--- config.mk ---
export PLATFORM = asap7
export DESIGN_NAME = control_unit
export DESIGN_NICKNAME = d
export VERILOG_FILES = /design/src/rtl/control_pkg.sv /design/src/rtl/control_decode.sv /design/src/rtl/control_unit.sv
export SDC_FILE = /design/constraint.sdc
export NUM_CORES = 1
export LEC_CHECK = 0
export BUFFER_PORTS_ARGS = -buffer_cell BUFx3_ASAP7_75t_R
export CAP_MARGIN = 30
export CORE_MARGIN = 2
export CORE_UTILIZATION = 56
export CORNER = WC
export DETAILED_ROUTE_END_ITERATION = 10
export HOLD_SLACK_MARGIN = 12.0
export PLACE_DENSITY = 0.87
export SYNTH_ARGS = -nofsm -noshare
export SYNTH_HDL_FRONTEND = slang
export SYNTH_SLANG_ARGS = --single-unit
--- constraint.sdc ---
# times in ps, capacitances in fF
create_clock -name Clk -period 1420 [get_ports Clk]
set_input_delay 284 -clock Clk [delete_from_list [all_inputs] [get_ports Clk]]
set_output_delay 284 -clock Clk [all_outputs]
set_load 1 [all_outputs]
--- src/rtl/control_pkg.sv ---
// Shared encodings for the CHARIS multicycle control unit: opcodes, ALU
// functions, FSM states and the decoded per-class control bundle.
package control_pkg;

  localparam logic [5:0] OP_RTYPE = 6'b100000;
  localparam logic [5:0] OP_ADDI  = 6'b110000;
  localparam logic [5:0] OP_ANDI  = 6'b110010;
  localparam logic [5:0] OP_ORI   = 6'b110011;
  localparam logic [5:0] OP_LW    = 6'b000011;
  localparam logic [5:0] OP_SW    = 6'b011111;
  localparam logic [5:0] OP_B     = 6'b111111;
  localparam logic [5:0] OP_BEQ   = 6'b010000;
  localparam logic [5:0] OP_BNE   = 6'b010001;

  localparam logic [3:0] ALU_ADD = 4'b0000;
  localparam logic [3:0] ALU_SUB = 4'b0001;
  localparam logic [3:0] ALU_AND = 4'b0010;
  localparam logic [3:0] ALU_OR  = 4'b0011;

  typedef enum logic [3:0] {
    S_FETCH,
    S_DECODE,
    S_EXEC,
    S_WB_ALU,
    S_MEM_ADDR,
    S_MEM_RD,
    S_WB_MEM,
    S_MEM_WR,
    S_BRANCH,
    S_NOP
  } state_t;

  typedef enum logic [2:0] {
    CLS_ALU,
    CLS_LW,
    CLS_SW,
    CLS_B,
    CLS_BEQ,
    CLS_BNE,
    CLS_ILLEGAL
  } instr_class_t;

  typedef struct packed {
    instr_class_t cls;
    logic [3:0]   alu_func;
    logic         alu_bin_sel;
    logic         rf_b_sel;
    logic         rf_wrdata_sel;
  } ctrl_t;

  // Illegal/unknown opcodes drive every select low so the datapath idles.
  localparam ctrl_t CTRL_NONE = '{
    cls:           CLS_ILLEGAL,
    alu_func:      ALU_ADD,
    alu_bin_sel:   1'b0,
    rf_b_sel:      1'b0,
    rf_wrdata_sel: 1'b0
  };

  localparam ctrl_t CTRL_RESET = '{
    cls:           CLS_ALU,
    alu_func:      ALU_ADD,
    alu_bin_sel:   1'b0,
    rf_b_sel:      1'b0,
    rf_wrdata_sel: 1'b0
  };

endpackage

--- src/rtl/control_decode.sv ---
// Combinational opcode decoder: maps an instruction word to its class,
// datapath selects, ALU function and an illegal-opcode flag.
module control_decode
  import control_pkg::*;
(
  input  logic [31:0] instr,
  output ctrl_t       ctrl,
  output logic        illegal
);

  logic unused_instr_bits;
  assign unused_instr_bits = ^instr[25:4];

  always_comb begin
    ctrl = CTRL_NONE;
    case (instr[31:26])
      OP_RTYPE: begin
        ctrl.cls      = CLS_ALU;
        ctrl.alu_func = instr[3:0];
      end
      OP_ADDI: begin
        ctrl.cls         = CLS_ALU;
        ctrl.alu_func    = ALU_ADD;
        ctrl.alu_bin_sel = 1'b1;
      end
      OP_ANDI: begin
        ctrl.cls         = CLS_ALU;
        ctrl.alu_func    = ALU_AND;
        ctrl.alu_bin_sel = 1'b1;
      end
      OP_ORI: begin
        ctrl.cls         = CLS_ALU;
        ctrl.alu_func    = ALU_OR;
        ctrl.alu_bin_sel = 1'b1;
      end
      OP_LW: begin
        ctrl.cls           = CLS_LW;
        ctrl.alu_func      = ALU_ADD;
        ctrl.alu_bin_sel   = 1'b1;
        ctrl.rf_wrdata_sel = 1'b1;
      end
      OP_SW: begin
        ctrl.cls         = CLS_SW;
        ctrl.alu_func    = ALU_ADD;
        ctrl.alu_bin_sel = 1'b1;
        ctrl.rf_b_sel    = 1'b1;
      end
      OP_B: begin
        ctrl.cls = CLS_B;
      end
      // Conditional branches compare rs against rd via subtraction.
      OP_BEQ: begin
        ctrl.cls      = CLS_BEQ;
        ctrl.alu_func = ALU_SUB;
        ctrl.rf_b_sel = 1'b1;
      end
      OP_BNE: begin
        ctrl.cls      = CLS_BNE;
        ctrl.alu_func = ALU_SUB;
        ctrl.rf_b_sel = 1'b1;
      end
      default: ;
    endcase
  end

  assign illegal = (ctrl.cls == CLS_ILLEGAL);

endmodule

--- src/rtl/control_unit.sv ---
// Multicycle control FSM for CHARIS: sequences each instruction through
// fetch/decode/execute/memory/write-back and counts retired instructions.
module control_unit
  import control_pkg::*;
(
  input  logic        Clk,
  input  logic        Reset,
  input  logic [31:0] Instr,
  input  logic [31:0] ALU_Out,
  output logic        PC_Sel,
  output logic        PC_LdEn,
  output logic        RF_WrEn,
  output logic        RF_WrData_sel,
  output logic        RF_B_sel,
  output logic        ALU_Bin_sel,
  output logic [3:0]  ALU_func,
  output logic        Mem_WrEn,
  output logic        Illegal_Instr,
  output logic [31:0] Instr_Retired
);

  state_t      state_q, state_d;
  ctrl_t       ctrl_q, ctrl_d;
  logic [31:0] instr_retired_q, instr_retired_d;

  ctrl_t dec_ctrl;
  logic  dec_illegal;
  ctrl_t ctrl_active;

  logic pc_sel, pc_ld_en, rf_wr_en, mem_wr_en, illegal_pulse;

  control_decode u_decode (
    .instr   (Instr),
    .ctrl    (dec_ctrl),
    .illegal (dec_illegal)
  );

  always_ff @(posedge Clk or posedge Reset) begin
    if (Reset) begin
      state_q         <= S_FETCH;
      ctrl_q          <= CTRL_RESET;
      instr_retired_q <= 32'd0;
    end else begin
      state_q         <= state_d;
      ctrl_q          <= ctrl_d;
      instr_retired_q <= instr_retired_d;
    end
  end

  // The decoded bundle is captured in DECODE so selects stay fixed until the PC load.
  assign ctrl_d      = (state_q == S_DECODE) ? dec_ctrl : ctrl_q;
  assign ctrl_active = (state_q == S_FETCH || state_q == S_DECODE) ? dec_ctrl : ctrl_q;

  always_comb begin
    state_d = S_FETCH;
    case (state_q)
      S_FETCH:  state_d = S_DECODE;
      S_DECODE: begin
        if (dec_illegal) begin
          state_d = S_NOP;
        end else begin
          case (dec_ctrl.cls)
            CLS_ALU:                  state_d = S_EXEC;
            CLS_LW, CLS_SW:           state_d = S_MEM_ADDR;
            CLS_B, CLS_BEQ, CLS_BNE:  state_d = S_BRANCH;
            default:                  state_d = S_NOP;
          endcase
        end
      end
      S_EXEC:     state_d = S_WB_ALU;
      S_MEM_ADDR: state_d = (ctrl_q.cls == CLS_LW) ? S_MEM_RD : S_MEM_WR;
      S_MEM_RD:   state_d = S_WB_MEM;
      default:    state_d = S_FETCH;
    endcase
  end

  always_comb begin
    pc_sel        = 1'b0;
    pc_ld_en      = 1'b0;
    rf_wr_en      = 1'b0;
    mem_wr_en     = 1'b0;
    illegal_pulse = 1'b0;
    case (state_q)
      S_WB_ALU, S_WB_MEM: begin
        rf_wr_en = 1'b1;
        pc_ld_en = 1'b1;
      end
      S_MEM_WR: begin
        mem_wr_en = 1'b1;
        pc_ld_en  = 1'b1;
      end
      // Branch resolution is Mealy on ALU_Out so the taken decision lands this cycle.
      S_BRANCH: begin
        pc_ld_en = 1'b1;
        case (ctrl_q.cls)
          CLS_B:   pc_sel = 1'b1;
          CLS_BEQ: pc_sel = (ALU_Out == 32'd0);
          CLS_BNE: pc_sel = (ALU_Out != 32'd0);
          default: pc_sel = 1'b0;
        endcase
      end
      S_NOP: begin
        pc_ld_en      = 1'b1;
        illegal_pulse = 1'b1;
      end
      default: ;
    endcase
  end

  // Reset forces every output low immediately, without waiting for a clock.
  assign PC_Sel        = pc_sel & ~Reset;
  assign PC_LdEn       = pc_ld_en & ~Reset;
  assign RF_WrEn       = rf_wr_en & ~Reset;
  assign Mem_WrEn      = mem_wr_en & ~Reset;
  assign Illegal_Instr = illegal_pulse & ~Reset;
  assign RF_WrData_sel = ctrl_active.rf_wrdata_sel & ~Reset;
  assign RF_B_sel      = ctrl_active.rf_b_sel & ~Reset;
  assign ALU_Bin_sel   = ctrl_active.alu_bin_sel & ~Reset;
  assign ALU_func      = Reset ? 4'b0000 : ctrl_active.alu_func;

  assign instr_retired_d = PC_LdEn ? instr_retired_q + 32'd1 : instr_retired_q;
  assign Instr_Retired   = instr_retired_q;

endmodule

==> results.cfg, run 1 <==
[grt]
grt_overflow_total = 0
grt_max_degree = 37
first_global_vias = 3068
grt.total_usage_pct = 6.94
grt_pass1_wl_mm = 1.50

[status]
outcome = finished clean

[logic_synthesis]
synth_xor_area_share_pct = 11.8
synth_area_um2 = 41.8
synth_fa_ha_area_share_pct = 0
netlist_instances = 302
synth_comb_area_leader = simple AND/OR/NAND/NOR gates
ys_types = 30
ys_seq_elements = 46
yosys.area_share.simple_pct = 25.8
synth.avg_cell_area_um2 = 0.139
yosysSeqAreaShare_pct = 41.7
yosysWarningCount = 1
synth-compound-area-share_pct = 12.2

[placement]
placed_cell_area_um2 = 51.9
post-dp-hpwl_um = 761
io_buffers = 87
gp_congestion = 0.560
place_ws_ps = 504

[clocking]
root_buffer = BUFx2
hold_buffers = 0
postCtsSetupBuffers = 0
htreeDepth = 2
cts_buffers = 5
clock_latency_ps = 89
cts.path.max_buffers = 2
path_clk_slew_ps = 70
clock-sinks = 46
cts_tree = done
cts_resized = 0

[routing]
drt_iter0_drc = 72
routedWlPerCell_um = 1.89
antenna_left = 0
drc_errors = 0
routed_wl_um = 921
drt-vias-per-instance = 6.59
first_pass_iters = 4
vias = 3207

[worst_setup_path]
crit_family = buffers and inverters
critPathArrivalTime_ps = 627
r2r_cells = 5
cp.buffers_inverters = 4
path_max_fanout = 36
critPathKind = in2out
critPathCaptureType = output pin
required_ps = 1136
cpMostUsedCell = BUFx3
timing.critical_path.depth = 5
worstPathCellList = BUFx3, INVx2, BUFx2, AND4x1, BUFx3
critPathMaxStageDelay_ps = 113
crit_slowest_cell = BUFx2
timing.critical_path.from_type = input port

[hold_path]
hold_depth = 1
min_path_type = reg2reg

[pwr]
total_power_mw = 0.108
p_leak_nw = 508
ir_worst_vdd_mv = 0.698
powerDensity_nw_per_um2 = 2040

[finish]
final_util_pct = 73.5
synthToLayoutAreaGrowth_pct = 26.2
drive_gt1_share_pct = 36.0
n_antenna_cell = 0
design_area_um2 = 52.8
fin_nets = 490

[floorplanning]
die_area_um2 = 160
ios = 110
fp.dieW_um = 12.6
die_h_um = 12.6
core_area_um2 = 71.9
num_rows = 31
start_util_pct = 58.2

[sta]
finalCritPeriodShare_pct = 64.2
finalHoldViolations = 0
max_slew_margin_pct = 33.3
skew_ps = 11.2
fmax_mhz = 1100
final_max_slew_viol_count = 0
final.setup.worst_slack_ps = 509
finalSetupTns_ps = 0
setup_viol = 0
fin_crit_ps = 911
worst-slew-pin-transition_ps = 213
rsz0062_at_grt = false

[flow_run]
cap_violations = 0
## worst paths after layout
kind | end | start | slack, ps
max in group asynchronous | ctrl_q[3] | Reset | 1001
hold / removal | ctrl_q[2] | ctrl_q[2] | 86
setup reg to reg | Instr_Retired[18] | Instr_Retired[7] | 896
hold reg to reg | ctrl_q[2] | ctrl_q[2] | 86
min in group asynchronous | Instr_Retired[15] | Reset | 249
setup / recovery | RF_WrEn | Reset | 509
## worst reg2reg max path: cells and delay by family (launching register included)
family | cells | stage delay (ps)
AOI/OAI and AO/OA | 1 | 66
xor gates and xnor gates | 1 | 45
DFF | 1 | 133
and+or+nand+nor | 3 | 253
## cell usage in the layout, fill, tap and decap left out, drive strengths merged
cell type   n
BUF        93
INV        51
DFFASRHQN  46
TIEHI      46
OR4        31
XNOR2      29
OR3        20
AO21       16
AND2       13
NOR2       13
OR5        10
OA211       9
NAND2       8
OR2         8
AND3        7
OAI21       5
AOI21       3
AND4        2
AND5        2
OA31        2
OA21        2
AO32        2
AO211       1
AOI22       1
AO22        1
AO221       1
AOI211      1
XOR2        1
CKINVDC     1
## layer usage
metal | track usage, % | wire length (um)
M2 | 13.9 | 290
M3 | 14.4 | 459
M4 | 2.62 | 104
M5 | 2.89 | 67
M6 | 0 | 0
M7 | 0 | 0
## sequential cells by signal (all words and copies together) (netlist names)
| signal | count |
|---|---|
| Instr_Retired | 32 |
| ctrl_q | 10 |
| state_q | 4 |
## power by group
part | internal (mW) | leakage (nW) | total, mW | switching [mW]
Clock | 0.00398 | 9.44 | 0.0147 | 0.0107
Sequential | 0.0345 | 110 | 0.0427 | 0.00807
Combinational | 0.0262 | 388 | 0.0504 | 0.0239
## logic make-up (layout without fill, tap and decap cells)
logic type / Yosys count / count (layout)
compound gates: 44 / 44
xor+xnor: 30 / 30
buf+inv: 67 / 145
flops: 46 / 46
other cells: 1 / 46
simple gates: 114 / 114
## Yosys cell counts
cell type | count | area (um2)
XNOR2x1 | 9 | 1.57
XNOR2x2 | 20 | 3.21
TIEHIx1 | 1 | 0.0437
INVx1 | 49 | 2.14
AND5x1 | 2 | 0.233
OR2x2 | 8 | 0.700
OR5x1 | 10 | 1.17
BUFx6f | 1 | 0.146
OR3x1 | 20 | 1.75
OR4x1 | 31 | 3.16
AO22x1 | 1 | 0.131
XOR2x2 | 1 | 0.160
BUFx2 | 17 | 1.24
AND3x1 | 7 | 0.612
NAND2x1 | 8 | 0.700
OA31x2 | 2 | 0.437
AOI211x1 | 1 | 0.175
DFFASRHQNx1 | 46 | 17.4
AO221x1 | 1 | 0.146
OAI21x1 | 5 | 0.583
AOI22x1 | 1 | 0.146
AND2x2 | 13 | 1.14
AO21x1 | 16 | 1.40
AO211x2 | 1 | 0.233
NOR2x1 | 13 | 1.14
AO32x1 | 2 | 0.233
AND4x1 | 2 | 0.204
OA21x2 | 2 | 0.204
OA211x2 | 9 | 1.05
AOI21x1 | 3 | 0.350
## stage by stage
step	hold WS, ps	std cells
floorplan	84.6	347
global placement	87.9	479
detailed placement	89.2	479
CTS	86.9	487
global route	91.1	487
finish	85.7	487
## cell type report
class	instances	area, um2
Clock buffer	5	0.365
Clock inverter	3	0.496
Fill cell	364	19.1
Inverter	49	2.16
Multi-Input combinational cell	188	20.8
Sequential cell	46	17.4
Tap cell	62	1.81
Tie cell	46	2.01
Timing Repair Buffer	88	7.68
Power figures use the tool's default switching activity.
==> run 2: changes to the inputs <==
--- a/config.mk
+++ b/config.mk
@@ -5,14 +5,15 @@
 export SDC_FILE = /design/constraint.sdc
 export NUM_CORES = 1
 export LEC_CHECK = 0
+export ABC_AREA = 1
 export BUFFER_PORTS_ARGS = -buffer_cell BUFx3_ASAP7_75t_R
 export CAP_MARGIN = 30
 export CORE_MARGIN = 2
-export CORE_UTILIZATION = 56
+export CORE_UTILIZATION = 49
 export CORNER = WC
 export DETAILED_ROUTE_END_ITERATION = 10
 export HOLD_SLACK_MARGIN = 12.0
-export PLACE_DENSITY = 0.87
+export PLACE_DENSITY = 0.79
 export SYNTH_ARGS = -nofsm -noshare
 export SYNTH_HDL_FRONTEND = slang
 export SYNTH_SLANG_ARGS = --single-unit
==> constraint.sdc (replaced) <==
# times in ps, capacitances in fF
create_clock -name Clk -period 790 [get_ports Clk]
set_input_delay 158 -clock Clk [delete_from_list [all_inputs] [get_ports Clk]]
set_output_delay 158 -clock Clk [all_outputs]
set_load 1 [all_outputs]
==> results.cfg, run 2 <==
[sta]
skew_ps = 8.90
finalCritPeriodShare_pct = 87.7
finalSetupTns_ps = 0
final.setup.worst_slack_ps = 97.2
fin_crit_ps = 693
finalHoldViolations = 0
rsz0062_at_grt = false
fmax_mhz = 1440
worst-slew-pin-transition_ps = 214
max_slew_margin_pct = 33.1
setup_viol = 0
timing.hold.ws_ps = 80.9
final_max_slew_viol_count = 0

[placement]
post-dp-hpwl_um = 872
place_inst = 579
gp_congestion = 0.565
placed_cell_area_um2 = 60.2
io_buffers = 87
place_ws_ps = 149

[routing]
m4_length_um = 96
vias = 3531
drc_errors = 0
first_pass_iters = 3
wl_m3_um = 516
drt-vias-per-instance = 6.02
antenna_left = 0
routed_wl_mm = 1.05
wl_m2_um = 365
top_layer_used = M5
drt_iter0_drc = 87
routedWlPerCell_um = 1.78

[clocking]
cts_buffers = 5
cts.path.max_buffers = 2
path_clk_slew_ps = 64
hold_buffers = 0
cts_resized = 0
clock_latency_ps = 86
postCtsSetupBuffers = 0
cts_tree = done
clock-sinks = 46
root_buffer = BUFx2
htreeDepth = 2

[logic_synthesis]
ys_async_sr_fraction_pct = 100
synth_top_cell_area_share_pct = 35.3
synth-main-ff-cell = DFFASRHQNx1
synth_area_um2 = 49.3
synth-compound-area-share_pct = 13.2
yosysTopAreaCell = DFFASRHQNx1
synth_common_cells = 67 x NOR2x1, 57 x INVx1, 52 x NAND2x1
yosysWarningCount = 1
yosysSeqAreaShare_pct = 35.3
synthMostInstantiatedCell = NOR2x1
synth.avg_cell_area_um2 = 0.129
ys_seq_elements = 46
netlist_instances = 381
yosys.area_share.simple_pct = 35.3
ys_types = 33
synthTopCellsByArea = DFFASRHQNx1 35%, NOR2x1 12%, NAND2x1 9.2%, XOR2x2 7.8%, AOI21x1 5.7%
synth_xor_area_share_pct = 8.51
synth_comb_area_leader = simple AND/OR/NAND/NOR gates
synth_fa_ha_area_share_pct = 0

[finish]
design_area_um2 = 61.0
n_antenna_cell = 0
finalNonFillerCells = 587
final_common_cell = BUFx3
fin_nets = 580
largest_register_ffs = 32
drive_gt1_share_pct = 31.1
layout_common_cells = 87 x BUFx3, 67 x NOR2x1, 57 x INVx1
final_util_pct = 63.2
synthToLayoutAreaGrowth_pct = 23.7

[grt]
grt.total_usage_pct = 6.44
grt_max_degree = 33
grt_pass1_wl_mm = 1.65
grt_overflow_total = 0
first_global_vias = 3406

[floorplanning]
num_rows = 36
fp.dieW_um = 14.0
ios = 110
die_h_um = 14.0
core_area_um2 = 96.6
start_util_pct = 51.1
die_area_um2 = 197

[worst_setup_path]
timing.critical_path.from_type = flop
critPathCaptureType = output pin
critPathArrivalTime_ps = 535
required_ps = 632
critPathKind = reg2out
path_max_fanout = 9

[hold_path]
min_path_type = reg2reg

[flow_run]
cap_violations = 0

[pwr]
total_power_mw = 0.227
ir_worst_vdd_mv = 1.36
p_leak_nw = 659
powerDensity_nw_per_um2 = 3710

[status]
outcome = finished clean
==> run 2: changes by cell type after synthesis, moves of 20 or more <==
cell and change:
AOI21x1 +21, NAND2x1 +44, NOR2x1 +54, OR4x1 -28
XNOR2x2 -20, XOR2x2 +23
==> run 2: cell families after synthesis <==
family | count (synthesis)
and+or+nand+nor | 182
buffers and inverters | 69
AOI/OAI and AO/OA | 57
DFF | 46
xor gates and xnor gates | 26
other | 1
==> run 2: path summary, 6_finish.rpt <==
check | start | endpoint | slack, ps | depth (start not counted)
worst max-delay path | state_q[1] | RF_B_sel | 97 | 5
worst min-delay path | ctrl_q[0] | ctrl_q[0] | 81 | 1
worst max register to register | state_q[1] | Instr_Retired[22] | 226 | 9
worst min register to register | ctrl_q[0] | ctrl_q[0] | 81 | 1
max in group asynchronous | Reset | Instr_Retired[16] | 506 | 3
min in group asynchronous | Reset | ctrl_q[4] | 103 | 2
==> run 2: power breakdown <==
part / internal [mW] / switching, mW / total [mW]
clock: 0.0135 / 0.0177 / 0.0312
sequential: 0.0679 / 0.0142 / 0.0822
combinational: 0.0521 / 0.0606 / 0.113
==> run 2: area by class of cell <==
cell class | instances | area, um2
Fill cell | 553 | 35.5
Multi-Input combinational cell | 265 | 28.2
Inverter | 61 | 2.77
Timing Repair Buffer | 89 | 7.76
Tap cell | 72 | 2.10
Sequential cell | 46 | 17.4
Clock buffer | 8 | 0.816
Tie cell | 46 | 2.01
==> run 2: critical path: stages (launching register included) <==
cell         delay (ps)
DFFASRHQNx1         138
AND3x1              120
INVx1                79
AO21x1               55
AOI21x1              22
BUFx3                34
==> run 2: layer usage <==
| layer | up-vias | global-route usage, % |
|---|---|---|
| M1 | 1399 | - |
| M4 | 71 | 2.78 |
| M7 | - | 0 |
| M6 | 0 | 0 |
| M2 | 1876 | 12.7 |
| M5 | 0 | 2.47 |
| M3 | 185 | 13.4 |
